==> src/rtl/serial_word_loader_pkg.sv <==
// Shared definitions for the serial word loader: FSM state encoding and a
// helper that sizes the data-bit counter.
package serial_word_loader_pkg;

    typedef enum logic [1:0] {
        IDLE = 2'd0,
        DATA = 2'd1,
        PAR  = 2'd2,
        STOP = 2'd3
    } state_t;

    // Counter must index WIDTH-1 without wrapping; never narrower than one bit.
    function automatic int cnt_width(input int w);
        return (w < 2) ? 1 : $clog2(w);
    endfunction

endpackage

==> src/rtl/serial_word_loader_if.sv <==
// Serial input / parallel bank-side output bundle of the serial word loader.
interface serial_word_loader_if #(
    parameter int WIDTH = 8
);
    logic             sIn;
    logic             sValid;
    logic [WIDTH-1:0] word;
    logic             loadN;
    logic             busy;
    logic             frameErr;

    modport master (
        output sIn, sValid,
        input  word, loadN, busy, frameErr
    );

    modport slave (
        input  sIn, sValid,
        output word, loadN, busy, frameErr
    );
endinterface

==> src/rtl/serial_word_loader_word_shifter.sv <==
// Data shift register for the loader: bits enter at the MSB so the first
// (LSB-first) bit ends up in bit 0 after WIDTH shifts; tracks running XOR.
module word_shifter #(
    parameter int WIDTH = 8
) (
    input  logic             clk,
    input  logic             aReset,
    input  logic             clear,
    input  logic             shift_en,
    input  logic             din,
    output logic [WIDTH-1:0] data,
    output logic             parity
);

    logic [WIDTH-1:0] data_reg;
    logic             parity_reg;

    always_ff @(posedge clk or negedge aReset) begin
        if (!aReset) begin
            data_reg   <= '0;
            parity_reg <= 1'b0;
        end else if (clear) begin
            data_reg   <= '0;
            parity_reg <= 1'b0;
        end else if (shift_en) begin
            data_reg   <= {din, data_reg[WIDTH-1:1]};
            parity_reg <= parity_reg ^ din;
        end
    end

    assign data   = data_reg;
    assign parity = parity_reg;

endmodule

==> src/rtl/serial_word_loader.sv <==
// Deserializes start/data/[parity]/stop frames into a word for the register
// bank and issues a one-cycle active-low load strobe or an error pulse.
module serial_word_loader
    import serial_word_loader_pkg::*;
#(
    parameter int WIDTH     = 8,
    parameter bit PARITY_EN = 1'b0
) (
    input  logic                  clk,
    input  logic                  aReset,
    input  logic                  reset,
    serial_word_loader_if.slave   bus
);

    localparam int             CW   = cnt_width(WIDTH);
    localparam logic [CW-1:0]  LAST = CW'(WIDTH - 1);

    state_t           state_reg;
    logic [CW-1:0]    count_reg;
    logic [WIDTH-1:0] word_reg;
    logic             load_n_reg;
    logic             busy_reg;
    logic             frame_err_reg;
    logic             par_err_reg;

    logic             start_sample;
    logic             shift_en;
    logic             shift_clear;
    logic [WIDTH-1:0] shift_data;
    logic             shift_parity;

    assign start_sample = bus.sValid && !bus.sIn && (state_reg == IDLE);
    assign shift_en     = bus.sValid && (state_reg == DATA);
    assign shift_clear  = !reset || start_sample;

    word_shifter #(
        .WIDTH (WIDTH)
    ) u_shifter (
        .clk      (clk),
        .aReset   (aReset),
        .clear    (shift_clear),
        .shift_en (shift_en),
        .din      (bus.sIn),
        .data     (shift_data),
        .parity   (shift_parity)
    );

    always_ff @(posedge clk or negedge aReset) begin
        if (!aReset) begin
            state_reg     <= IDLE;
            count_reg     <= '0;
            word_reg      <= '0;
            load_n_reg    <= 1'b1;
            busy_reg      <= 1'b0;
            frame_err_reg <= 1'b0;
            par_err_reg   <= 1'b0;
        end else if (!reset) begin
            state_reg     <= IDLE;
            count_reg     <= '0;
            word_reg      <= '0;
            load_n_reg    <= 1'b1;
            busy_reg      <= 1'b0;
            frame_err_reg <= 1'b0;
            par_err_reg   <= 1'b0;
        end else begin
            // Strobes default back to idle every edge, stalled or not.
            load_n_reg    <= 1'b1;
            frame_err_reg <= 1'b0;
            if (bus.sValid) begin
                case (state_reg)
                    IDLE: begin
                        if (!bus.sIn) begin
                            state_reg   <= DATA;
                            count_reg   <= '0;
                            busy_reg    <= 1'b1;
                            par_err_reg <= 1'b0;
                        end
                    end
                    DATA: begin
                        if (count_reg == LAST) begin
                            state_reg <= PARITY_EN ? PAR : STOP;
                        end else begin
                            count_reg <= count_reg + 1'b1;
                        end
                    end
                    PAR: begin
                        par_err_reg <= shift_parity ^ bus.sIn;
                        state_reg   <= STOP;
                    end
                    STOP: begin
                        state_reg <= IDLE;
                        busy_reg  <= 1'b0;
                        if (bus.sIn && !par_err_reg) begin
                            word_reg   <= shift_data;
                            load_n_reg <= 1'b0;
                        end else begin
                            frame_err_reg <= 1'b1;
                        end
                    end
                    default: state_reg <= IDLE;
                endcase
            end
        end
    end

    assign bus.word     = word_reg;
    assign bus.loadN    = load_n_reg;
    assign bus.busy     = busy_reg;
    assign bus.frameErr = frame_err_reg;

endmodule

==> src/flat_wrapper.sv <==
// flat-port wrapper written by rule: the top's interface ports become plain ports
module serial_word_loader_flat import serial_word_loader_pkg::*;
#(
    parameter int WIDTH     = 8,
    parameter bit PARITY_EN = 1'b0
)
  (clk, aReset, reset, bus_sIn, bus_sValid, bus_word, bus_loadN, bus_busy, bus_frameErr);
  serial_word_loader_if #(.WIDTH(WIDTH)) bus_i ();
  input  logic clk;
  input  logic aReset;
  input  logic reset;
  input wire logic [$bits(bus_i.sIn)-1:0] bus_sIn;
  input wire logic [$bits(bus_i.sValid)-1:0] bus_sValid;
  output wire logic [$bits(bus_i.word)-1:0] bus_word;
  output wire logic [$bits(bus_i.loadN)-1:0] bus_loadN;
  output wire logic [$bits(bus_i.busy)-1:0] bus_busy;
  output wire logic [$bits(bus_i.frameErr)-1:0] bus_frameErr;
  assign bus_i.sIn = bus_sIn;
  assign bus_i.sValid = bus_sValid;
  assign bus_word = bus_i.word;
  assign bus_loadN = bus_i.loadN;
  assign bus_busy = bus_i.busy;
  assign bus_frameErr = bus_i.frameErr;
  serial_word_loader #(.WIDTH(WIDTH), .PARITY_EN(PARITY_EN)) u_core (.clk(clk), .aReset(aReset), .reset(reset), .bus(bus_i));
endmodule
==> config.mk <==
export PLATFORM = ihp-sg13g2
export DESIGN_NAME = serial_word_loader_flat
export DESIGN_NICKNAME = d
export VERILOG_FILES = /design/src/rtl/serial_word_loader_pkg.sv /design/src/rtl/serial_word_loader_if.sv /design/src/rtl/serial_word_loader_word_shifter.sv /design/src/rtl/serial_word_loader.sv /design/src/flat_wrapper.sv
export SDC_FILE = /design/constraint.sdc
export NUM_CORES = 1
export LEC_CHECK = 0
export BUFFER_PORTS_ARGS = -buffer_cell sg13g2_buf_4
export CAP_MARGIN = 20
export CORE_MARGIN = 30
export CORE_UTILIZATION = 44
export CTS_CLUSTER_SIZE = 7
export DETAILED_ROUTE_END_ITERATION = 8
export GPL_TIMING_DRIVEN = 0
export PLACE_DENSITY = 0.72
export SYNTH_ARGS = -nofsm -noshare
export SYNTH_HDL_FRONTEND = slang
export SYNTH_HIERARCHICAL = 1
export SYNTH_SLANG_ARGS = --single-unit
==> constraint.sdc <==
create_clock -name clk -period 1 [get_ports clk]
set_input_delay 0.1 -clock clk [delete_from_list [all_inputs] [get_ports clk]]
set_output_delay 0.1 -clock clk [all_outputs]
set_load 0.01 [all_outputs]
Word-level counts from Yosys, hierarchy flattened
Cells that the tools add are included.
Storage, ports and cells
  register bits: 26
  input bits: 5
  output and inout port bits: 11
  word-level logic and storage cells: 72
Cells by class
  add/sub/neg operators: 1
  equality and inequality tests: 13
  muxes and demuxes: 33
  bitwise logic cells: 1
  reductions and logical operators: 15
Operators by type and width (number)
  $mux W8: 6
  $mux W1: 15
  $mux W3: 4
  $reduce_and A3 Y1: 4
  $ne A3 B1 Y1 const B: 3
  $ne A3 B3 Y1 const B: 3
  $mux W2: 4
  $pmux W2 S4: 1
  $ne A2 B1 Y1 const B: 3
  $pmux W3 S2: 1
  $eq A2 B2 Y1 const B: 2
  $logic_and A1 B1 Y1: 4
  $pmux W1 S2: 2
  $reduce_and A4 Y1: 1
  $add A3 B1 Y3 const B: 1
  $eq A3 B3 Y1 const B: 1
  $logic_not A1 Y1: 3
  $eq A2 B1 Y1 const B: 1
  $logic_not A2 Y1: 1
  $reduce_bool A2 Y1: 1
  $logic_or A1 B1 Y1: 1
  $xor A1 B1 Y1: 1

Logic depth before layout (Yosys ltp)
Gate-level depths: netlist (run 1).
  word-level depth: 6
  mapped depth: 6
  depth with buffers taken out: 4

Cells and area by module
The synthesis (run 1) kept the hierarchy.
Modules (own cells, without submodules)
  serial_word_loader: times used 1, cells each 94, area each 1534.9 sq um
  word_shifter: times used 1, cells each 38, area each 745.7 sq um

Worst setup path after synthesis (run 1)
OpenSTA, ideal clock, no wires.
  path kind: flip-flop to flip-flop
  start point: reg u_core.state_reg[1]
  end point: reg u_core.u_shifter.parity_reg (netlist: u_core/u_shifter/parity)
  data arrival time: 0.773 ns
  required time: 0.878 ns
  slack: 0.105 ns
  stages on the path, launching flop included: 7
  clock period less this slack: 0.895 ns
  cell sequence: dfrbpq_1 buf_8 or2_2 o21ai_1 buf_8 nor2_1 mux2_1
On the way
  word-level cells in the longest chain between the ends: 4
RTL lines
  from (decl): line serial_word_loader.sv:18  | state_t state_reg;
  from (signal assigned): line serial_word_loader.sv:81  | state_reg <= PARITY_EN ? PAR : STOP;
  $logic_not A2 Y1 *: line serial_word_loader.sv:32  | assign start_sample = bus.sValid && !bus.sIn && (state_reg == IDLE);
  $logic_and A1 B1 Y1 *: line serial_word_loader.sv:32
  $logic_or A1 B1 Y1 *: line serial_word_loader.sv:34  | assign shift_clear = !reset || start_sample;
  net u_core.shift_clear: line serial_word_loader.sv:28  | logic shift_clear;
  $mux W1 / $reduce_bool A2 Y1 (equally long branches)
  to (signal assigned): line serial_word_loader_word_shifter.sv:27  | parity_reg <= parity_reg ^ din;
  to (decl): line serial_word_loader_word_shifter.sv:16  | logic parity_reg;
The timed path passes the listed nets; every way through them passes the cells marked *.
A chain may end at the register's enable or synchronous reset.

Worst setup path after layout (run 1)
  start point: reg u_core.state_reg[0]
  end point: reg u_core.u_shifter.parity_reg (netlist: u_core/u_shifter/parity)
Same word-level chain as after synthesis.

==> out/results.tsv, run 1 <==
stage	metric	value	unit
timing	hold violation total from the final report	0	
global_routing	global route overflow	0	
drt	routed wl Metal4	27	µm
critical_path	crit end category	flop	
drt	Routed Metal2 length	2140	µm
drt	drt drc	0	
logic_synthesis	Mapped Area	2280	µm²
critical_path	Crit Path Category	reg -> reg	
global_routing	total track usage	3.20	%
timing	relative max-transition margin	90.2	%
power_and_ir_drop	Leakage	144	nW
drt	number of vias per cell	5.77	
timing	worst-margin pin slew	0.245	ns
timing	min Tclk post-route	1.04	ns
drt	final wirelength	3910	µm
run_status	outcome	finished, violations left	
finish	FILL cells	260	
finish	Sequential Area	1280	µm²
timing	Clock Skew	0.00915	ns
cts	Max Root-Sink Buffers	2	
cts	H-Tree Level Count	2	
drt	DR vias	1021	
finish	commonest cells after routing, fill and taps aside	dfrbpq_1, buf_4, buf_1	
finish	Area Overhead vs Synth	24.3	%
drt	wire per inst	22.1	µm
finish	final instance area	2840	µm²
timing	period utilization	104	%
timing	final setup vio count	7	
timing	RSZ-0062 raised after global routing	true	
global_routing	vias in the first global route	1011	
finish	Util after Layout	58.3	%
place	pre-CTS worst setup slack	-0.324	ns
cts	Clock Pin Slew Worst Setup and Hold Paths	0.05	ns
worst_hold_path	Hold Path Class	in -> reg	
drt	ANT nets after route	0	
drt	DRT iter0 DRCs	69	
logic_synthesis	Yosys reg bits	26	
logic_synthesis	Ys Warns	5	
floorplanning	Die Span Y	132	µm
cts	CTS sink count	26	
place	GPL Wtd Cong	0.491	
power_and_ir_drop	total power	0.00197	W
drt	Metal3 wire len	1730	µm
finish	Final #Nets	182	
finish	ANT cells	0	
logic_synthesis	post-synthesis sequential area ratio	55.8	%
logic_synthesis	post-synthesis instance total	132	
timing	Pins Over Slew Limit	0	
cts	CTS tree	done	
global_routing	largest net degree at the start of global routing	9	
critical_path	Arrival @ worst endpoint	1.13	ns
finish	share of cells above drive strength 1	24.3	%
timing	crit path setup slack, layout	-0.0435	ns
run_status	failing checks	setup timing	
timing	max-fanout violation count	0	
logic_synthesis	syn_nets	137	
critical_path	nature of the critical path startpoint	flop	
floorplanning	Die Area	17400	µm²
global_routing	initial antenna violation count	0	
logic_synthesis	synth unique cells	23	
finish	commonest non-fill, non-tap cell in the layout	dfrbpq_1	
power_and_ir_drop	worst-case vdd ir drop	7.59	mV
floorplanning	Die X	132	µm
run	Max-cap violations	0	
cts	Hold-fix buffers, CTS	0	
floorplanning	Rows	18	
cts	number of CTS-inserted buffers	5	
place	Placement Cell Area	2580	µm²
power_and_ir_drop	PwrDens	696	nW/µm²
logic_synthesis	Syn Area/Cell	17.3	µm²
drt	Pre-Repair DR Iteration Count	4	
floorplanning	Initial Util	46.9	%
critical_path	Req. time, crit path	1.08	ns
floorplanning	n_taps	0	
place	PortBufs	15	
finish	Multi-input gate area	835	µm²
floorplanning	area of the core	4870	µm²
place	HPWL Detailed	2830	µm
timing	maximum clock rate	0.958	GHz
critical_path	Worst Path Max Fanout	6	
floorplanning	Top Ports	16	
cts	worst skew pair latency	0.20	ns
cts	Root Buffer	buf_4	
global_routing	first-pass GRT wire length	6150	µm
[path summary, 6_finish.rpt]
path                                                      start                             endpoint  slack, ns  cells past startpoint
min in group asynchronous                                aReset      u_core/count_reg[0]$_DFFE_PN0P_       0.25                      2
min reg2reg                u_core/u_shifter/data[0]$_DFFE_PN0P_       u_core/bus.word[0]$_DFFE_PN0P_       0.30                      2
max in group asynchronous                                aReset       u_core/bus.word[3]$_DFFE_PN0P_       0.22                      4
min                                                       reset      u_core/state_reg[1]$_DFFE_PN0P_       0.09                      3
max                             u_core/state_reg[0]$_DFFE_PN0P_  u_core/u_shifter/parity$_DFFE_PN0P_      -0.04                      7
max reg2reg                     u_core/state_reg[0]$_DFFE_PN0P_  u_core/u_shifter/parity$_DFFE_PN0P_      -0.04                      7
[layout make-up]
cell class                 instances  share of cell area (%)
sequential                        26                    45.0
buffer                             4                    2.82
multi-input combinational         87                    29.4
clock inverter                     2                   0.384
clock buffer                       5                    2.56
timing repair buffer              39                    17.0
inverter                          14                    2.75
[metal layers]
| layer | global-route usage, % | share of wire [%] |
|---|---|---|
| Metal5 | 0 | 0.26 |
| Metal2 | 8.47 | 55 |
| Metal4 | 0 | 0.69 |
| Metal3 | 4.76 | 44 |
[power breakdown]
part	internal [W]	switching, W
logic	0.0000716	0.0000713
registers	0.00142	0.00000715
clock network	0.000191	0.000215
total	0.00168	0.000294
[synthesized netlist by cell type]
| cell | instances | area (µm²) |
|---|---|---|
| nand2_2 | 1 | 10.9 |
| nand3b_1 | 1 | 12.7 |
| buf_2 | 1 | 9.07 |
| or3_1 | 2 | 25.4 |
| nor2_1 | 2 | 14.5 |
| a21oi_1 | 9 | 81.6 |
| a22oi_1 | 1 | 10.8 |
| o21ai_1 | 15 | 136 |
| nor2b_2 | 1 | 12.7 |
| nand3_1 | 11 | 99.8 |
| mux2_1 | 1 | 18.1 |
| buf_8 | 4 | 94.3 |
| and2_1 | 2 | 18.1 |
| nor2b_1 | 6 | 54.4 |
| nand2b_1 | 13 | 118 |
| dfrbpq_1 | 26 | 1270 |
| a21oi_2 | 4 | 58.1 |
| inv_1 | 14 | 76.2 |
| or2_2 | 1 | 10.9 |
| and4_2 | 1 | 16.3 |
| a21o_1 | 1 | 12.7 |
| xor2_1 | 1 | 14.5 |
| nand2_1 | 14 | 102 |
[metrics by stage]
stage / TNS [ns] / hold WS (ns) / instances
finish: -0.202 / 0.0947 / 177
global route: -0.483 / 0.0813 / 177
CTS: -0.114 / 0.0865 / 174
detailed placement: -3.04 / 0.293 / 158
global placement: -0.0520 / 0.278 / 147
floorplan: 0 / 0.182 / 132
[cells by family after synthesis]
group,after synthesis,share of synthesized area [%]
compound gates,30,13.1
xor+xnor,1,0.636
buf+inv,19,7.88
flops,26,55.8
mux,1,0.796
simple gates,55,21.7
[worst max-delay path, cell delays in order (launching register included)]
cell,delay (ns)
dfrbpq_2,0.20
buf_8,0.08
nand2b_1,0.10
o21ai_1,0.21
buf_8,0.14
buf_16,0.07
nor2_2,0.03
mux2_1,0.11
[timing repair]
action	4_1_cts	5_1_grt
setup buffers	10	3
resized for setup	14	4
pin swaps	2	3
setup endpoints to repair	17	15
Power figures use the tool's default switching activity.
==> inputs of run 2 (changes only) <==
Settings changed: PLACE_DENSITY 0.72 to 0.74.
Clock period 1 ns to 0.92 ns, I/O delays scaled along.
==> run 2 against run 1 <==
The run still ends with setup timing unresolved. Sequential share of layout area shrank 0.79 points. Fmax is 5.4% higher. Via count up 5.9%. Critical path depth did not move. Hold slack got worse by 0.024 ns. Clock skew down 0.0032 ns. Largest power group unchanged. Highest routed layer is now Metal4.
==> out/results.tsv, run 2 (same netlist as run 1, synthesis figures left out) <==
stage	metric	value	unit
run_status	outcome	finished, violations left	
run_status	failing checks	setup timing	
place	PortBufs	15	
floorplanning	area of the core	4870	µm²
run	Max-cap violations	0	
finish	Sequential Area	1280	µm²
power_and_ir_drop	switching power	0.000335	W
global_routing	global route overflow	0	
drt	wire per inst	25.3	µm
cts	Clock Pin Slew Worst Setup and Hold Paths	0.05	ns
power_and_ir_drop	Leakage	145	nW
drt	Pre-Repair DR Iteration Count	4	
drt	DR vias	1081	
global_routing	Metal4 Use GR	0	%
finish	commonest cells after routing, fill and taps aside	dfrbpq_1, buf_4, buf_1	
finish	final cell count without fillers	179	
power_and_ir_drop	Clk network pwr share	20.8	%
finish	commonest non-fill, non-tap cell in the layout	dfrbpq_1	
floorplanning	Die Span Y	132	µm
cts	worst skew pair latency	0.20	ns
finish	Final #Nets	184	
drt	number of vias per cell	6.04	
timing	Clock Skew	0.00590	ns
timing	crit path setup slack, layout	-0.0702	ns
cts	number of CTS-inserted buffers	5	
floorplanning	Top Ports	16	
drt	drt drc	0	
global_routing	first-pass GRT wire length	7130	µm
place	placed cell count	158	
global_routing	Metal2 Use GR	10.1	%
place	GPL Wtd Cong	0.475	
power_and_ir_drop	combinational power share	8.0	%
critical_path	worst reg2reg path depth	7	
global_routing	largest net degree at the start of global routing	9	
finish	share of cells above drive strength 1	25.7	%
finish	Area Overhead vs Synth	26.6	%
timing	relative max-transition margin	90.2	%
timing	Pins Over Slew Limit	0	
drt	DRT iter0 DRCs	73	
global_routing	initial antenna violation count	0	
timing	min Tclk post-route	0.990	ns
floorplanning	n_taps	0	
cts	CTS sink count	26	
floorplanning	Die X	132	µm
global_routing	Metal3 Use GR	5.24	%
finish	Multi-input gate area	844	µm²
floorplanning	Die Area	17400	µm²
cts	Root Buffer	buf_4	
power_and_ir_drop	PwrDens	753	nW/µm²
timing	RSZ-0062 raised after global routing	true	
cts	Max Root-Sink Buffers	2	
worst_hold_path	Hold Path Class	in -> reg	
place	HPWL Detailed	2980	µm
timing	maximum clock rate	1.01	GHz
power_and_ir_drop	worst-case vdd ir drop	6.94	mV
drt	final wirelength	4530	µm
cts	CTS tree	done	
power_and_ir_drop	Internal Pwr Total	0.00184	W
timing	period utilization	108	%
global_routing	vias in the first global route	1083	
floorplanning	Rows	18	
timing	max-fanout violation count	0	
timing	final setup vio count	14	
floorplanning	Initial Util	46.9	%
power_and_ir_drop	Flop pwr share	71.3	%
worst_hold_path	hold depth	3	
timing	TNS Setup	-0.347	ns
global_routing	grt peak-use layer	Metal2	
critical_path	Req. time, crit path	1.00	ns
cts	H-Tree Level Count	2	
critical_path	Crit Path Category	reg -> reg	
drt	ANT nets after route	0	
timing	worst-margin pin slew	0.247	ns
finish	FILL cells	246	
power_and_ir_drop	switching share of power	15.4	%
finish	ANT cells	0	
critical_path	Arrival @ worst endpoint	1.07	ns
global_routing	total track usage	3.70	%
critical_path	Worst Path Max Fanout	6	
critical_path	nature of the critical path startpoint	flop	
critical_path	crit end category	flop	
cts	Hold-fix buffers, CTS	0	
timing	hold violation total from the final report	0	
==> run 2: worst paths after layout <==
path | start | to | slack [ns]
worst max-delay path | u_core/state_reg[0]$_DFFE_PN0P_ | u_core/u_shifter/parity$_DFFE_PN0P_ | -0.07
worst min-delay path | reset | u_core/bus.busy$_DFFE_PN0P_ | 0.07
worst max register to register | u_core/state_reg[0]$_DFFE_PN0P_ | u_core/u_shifter/parity$_DFFE_PN0P_ | -0.07
worst min register to register | u_core/bus.word[5]$_DFFE_PN0P_ | u_core/bus.word[5]$_DFFE_PN0P_ | 0.31
max in group asynchronous | aReset | u_core/bus.word[0]$_DFFE_PN0P_ | 0.33
min in group asynchronous | aReset | u_core/state_reg[1]$_DFFE_PN0P_ | 0.27
==> run 2: layout make-up <==
class                           instances  area share [%]
Buffer                                  3            2.14
Clock buffer                            5            2.51
Clock inverter                          2           0.377
Inverter                               14            2.70
Multi-Input combinational cell         87            29.2
Sequential cell                        26            44.2
Timing Repair Buffer                   42            18.8
==> run 2: per-layer routing <==
| metal | up-vias | routed length (µm) |
|---|---|---|
| Metal4 | 0 | 147 |
| Metal2 | 492 | 2630 |
| Metal5 | - | 0 |
| Metal1 | 552 | - |
| Metal3 | 37 | 1750 |
==> run 2: per-stage QoR <==
step	hold slack, ns	worst slack [ns]	cell area [µm²]	power, W	utilization [%]
2_1_floorplan	0.174	0.0250	2280	0.00163	-
3_3_place_gp	0.274	-0.0927	2500	0.00168	51.3
3_5_place_dp	0.274	-0.382	2580	0.00169	53.0
4_1_cts	0.0622	-0.0727	2840	0.00216	58.4
5_1_grt	0.0638	-0.131	2890	0.00224	59.3
6_report	0.0711	-0.0702	2890	0.00217	59.3
==> run 2: repair_timing <==
item	in CTS	in global routing
pin swaps	5	4
hold endpoints to repair	0	0
setup buffers	15	6
cloned	0	0
setup endpoints to repair	23	22
gates resized for setup	17	10
==> run 2: critical path, stage by stage (launching register included) <==
cell and delay (ns):
dfrbpq_2 0.20, buf_8 0.08, nand2b_1 0.10, o21ai_1 0.17, buf_8 0.12, buf_16 0.07, nor2b_2 0.03, mux2_1 0.11
==> run 2: power groups by stage <==
stage          logic (W)  clock network, W  registers [W]
2_1_floorplan  0.0000609                 0        0.00157
3_3_place_gp    0.000110                 0        0.00157
3_5_place_dp    0.000126                 0        0.00157
4_1_cts         0.000155          0.000461        0.00155
5_1_grt         0.000185          0.000512        0.00155
6_report        0.000173          0.000451        0.00155
==> inputs of run 3 (changes only) <==
Settings changed: BUFFER_PORTS_ARGS -buffer_cell sg13g2_buf_4 to -buffer_cell sg13g2_buf_2, CORE_UTILIZATION 44 to 51, PLACE_DENSITY 0.74 to 0.83.
==> run 3 against run 2 <==
The flow still finishes with violations (setup timing). Via count is 4.2% lower. Sequential cell count did not move. Sequential power about the same. Sequential share of layout area up 0.91 points. Final area decreased by 2.0%. Hold slack worse by 0.015 ns. Power decreased by 6.0%. Clock power down 24%. Clock-buffer cell count unchanged. Clock skew grew 0.0045 ns. Critical path type unchanged.
==> out/results.tsv, run 3 (same netlist as run 1, synthesis figures left out) <==
stage	metric	value	unit
run_status	outcome	finished, violations left	
run_status	failing checks	setup timing	
timing	crit path setup slack, layout	-0.107	ns
timing	relative max-transition margin	90.5	%
critical_path	Arrival @ worst endpoint	1.13	ns
critical_path	critical path's slowest cell	dfrbpq_2	
drt	wire per inst	21.8	µm
cts	Root Buffer	buf_2	
cts	CTS tree	done	
finish	final instance area	2830	µm²
place	placed cell count	158	
timing	hold violation total from the final report	0	
floorplanning	Die Area	16100	µm²
timing	Pins Over Slew Limit	0	
critical_path	Crit Path Category	reg -> reg	
finish	Final #Nets	189	
drt	Pre-Repair DR Iteration Count	4	
drt	drt drc	0	
worst_hold_path	Hold Path Class	in -> reg	
critical_path	crit-path cells	buf_8, nand2b_1, o21ai_1, buf_8, buf_16, nor2_2, mux2_1	
critical_path	Top Family by Delay on Critical Path	buffers and inverters	
floorplanning	Die X	127	µm
finish	final cell count without fillers	184	
power_and_ir_drop	Internal Pwr Total	0.00173	W
critical_path	Crit path largest cell delay	0.22	ns
power_and_ir_drop	Clk network pwr share	16.7	%
timing	max-fanout violation count	0	
floorplanning	Top Ports	16	
global_routing	initial antenna violation count	0	
drt	ANT nets after route	0	
drt	DRT iter0 DRCs	33	
timing	final setup vio count	21	
critical_path	RR Startpoint	u_core/state_reg[0]$_DFFE_PN0P_	
finish	ANT cells	0	
floorplanning	n_taps	0	
cts	CTS sink count	26	
critical_path	Crit path buffers/inverters	3	
cts	Clock Pin Slew Worst Setup and Hold Paths	0.08	ns
run	Max-cap violations	0	
global_routing	largest net degree at the start of global routing	9	
global_routing	global route overflow	0	
place	GPL Wtd Cong	0.490	
power_and_ir_drop	PwrDens	722	nW/µm²
timing	maximum clock rate	0.974	GHz
global_routing	total track usage	3.48	%
power_and_ir_drop	Leakage	106	nW
cts	H-Tree Level Count	2	
finish	FILL cells	216	
timing	min Tclk post-route	1.03	ns
place	PortBufs	15	
floorplanning	Initial Util	53.6	%
timing	period utilization	112	%
timing	RSZ-0062 raised after global routing	true	
worst_hold_path	HP Start	reset	
place	HPWL Detailed	2900	µm
floorplanning	Die Span Y	127	µm
global_routing	first-pass GRT wire length	6260	µm
critical_path	crit end category	flop	
place	Placement Cell Area	2500	µm²
timing	Clock Skew	0.0104	ns
power_and_ir_drop	worst-case vdd ir drop	4.78	mV
cts	number of CTS-inserted buffers	5	
drt	final wirelength	4020	µm
global_routing	vias in the first global route	1047	
power_and_ir_drop	switching share of power	15.3	%
cts	Max Root-Sink Buffers	2	
finish	commonest cells after routing, fill and taps aside	buf_2, dfrbpq_1, buf_1	
power_and_ir_drop	combinational power share	8.0	%
power_and_ir_drop	Flop pwr share	75.3	%
critical_path	Most common cell on crit path	buf_8	
finish	share of cells above drive strength 1	27.2	%
critical_path	nature of the critical path startpoint	flop	
floorplanning	Rows	17	
cts	worst skew pair latency	0.21	ns
cts	Hold-fix buffers, CTS	0	
critical_path	CP startpoint	u_core/state_reg[0]$_DFFE_PN0P_	
power_and_ir_drop	switching power	0.000313	W
timing	worst-margin pin slew	0.238	ns
finish	Area Overhead vs Synth	24.0	%
critical_path	Worst Path Max Fanout	5	
drt	number of vias per cell	5.63	
floorplanning	area of the core	4260	µm²
critical_path	Req. time, crit path	1.02	ns
drt	DR vias	1036	
==> run 3: cell types whose count changed in the layout (fill, tap and decap cells not counted), moves of 3 or more <==
cell,delta
buf_4,-22
nand2_2,+3
buf_1,+3
buf_2,+23
nand2_1,-3
==> run 3: power by group through the flow <==
stage | Sequential (W) | Combinational [W] | Clock, W
2_1_floorplan | 0.00157 | 0.0000609 | 0
3_3_place_gp | 0.00157 | 0.000103 | 0
3_5_place_dp | 0.00157 | 0.000118 | 0
4_1_cts | 0.00154 | 0.000150 | 0.000353
5_1_grt | 0.00153 | 0.000174 | 0.000392
6_report | 0.00154 | 0.000163 | 0.000341
==> run 3: worst paths after layout <==
path                                                        end  slack (ns)  cells past startpoint
setup / recovery            u_core/u_shifter/parity$_DFFE_PN0P_       -0.11                      7
hold / removal                      u_core/bus.busy$_DFFE_PN0P_        0.06                      3
setup reg to reg            u_core/u_shifter/parity$_DFFE_PN0P_       -0.11                      7
hold reg to reg                  u_core/bus.word[5]$_DFFE_PN0P_        0.31                      2
max in group asynchronous  u_core/u_shifter/data[4]$_DFFE_PN0P_        0.18                      4
min in group asynchronous       u_core/state_reg[1]$_DFFE_PN0P_        0.19                      2
==> run 3: layout make-up <==
cell class	count	area (µm²)	area share [%]
sequential	26	1280	45.2
multi-input combinational	87	851	30.1
timing repair buffer	46	486	17.2
buffer	4	79.8	2.82
inverter	14	78.0	2.76
clock buffer	5	45.4	1.60
clock inverter	2	10.9	0.385
==> run 3: layer usage <==
metal	wire length, µm	part of all wire (%)	vias up	GRT usage, %
Metal3	1770	44	25	5.86
Metal5	0	0	-	0
Metal4	133	3.3	0	0
Metal1	-	-	556	-
Metal2	2110	53	455	8.31
==> run 3: worst min-delay path: cells and delay by family <==
| family | cells | cell delay (ns) |
|---|---|---|
| AND/OR/NAND/NOR | 1 | 0.04 |
| buffers and inverters | 1 | 0.06 |
| AO/OA/AOI/OAI | 1 | 0.04 |
==> run 3: timing repair <==
item | CTS | global route
setup endpoints to repair | 22 | 22
setup buffers | 18 | 5
pin swaps | 8 | 4
endpoints found under the hold margin | 0 | 0
gates resized for setup | 26 | 6
==> run 3: metrics by stage <==
stage          total power, W  TNS [ns]  setup slack, ns  utilization [%]  hold slack (ns)
6_report              0.00204     -1.13           -0.107             66.5           0.0562
3_3_place_gp          0.00167    -0.552          -0.0851             56.8            0.277
5_1_grt               0.00210     -2.15           -0.159             66.5           0.0372
3_5_place_dp          0.00169     -4.89           -0.413             58.7            0.277
4_1_cts               0.00204    -0.800          -0.0999             65.7           0.0476
2_1_floorplan         0.00163         0           0.0250                -            0.174
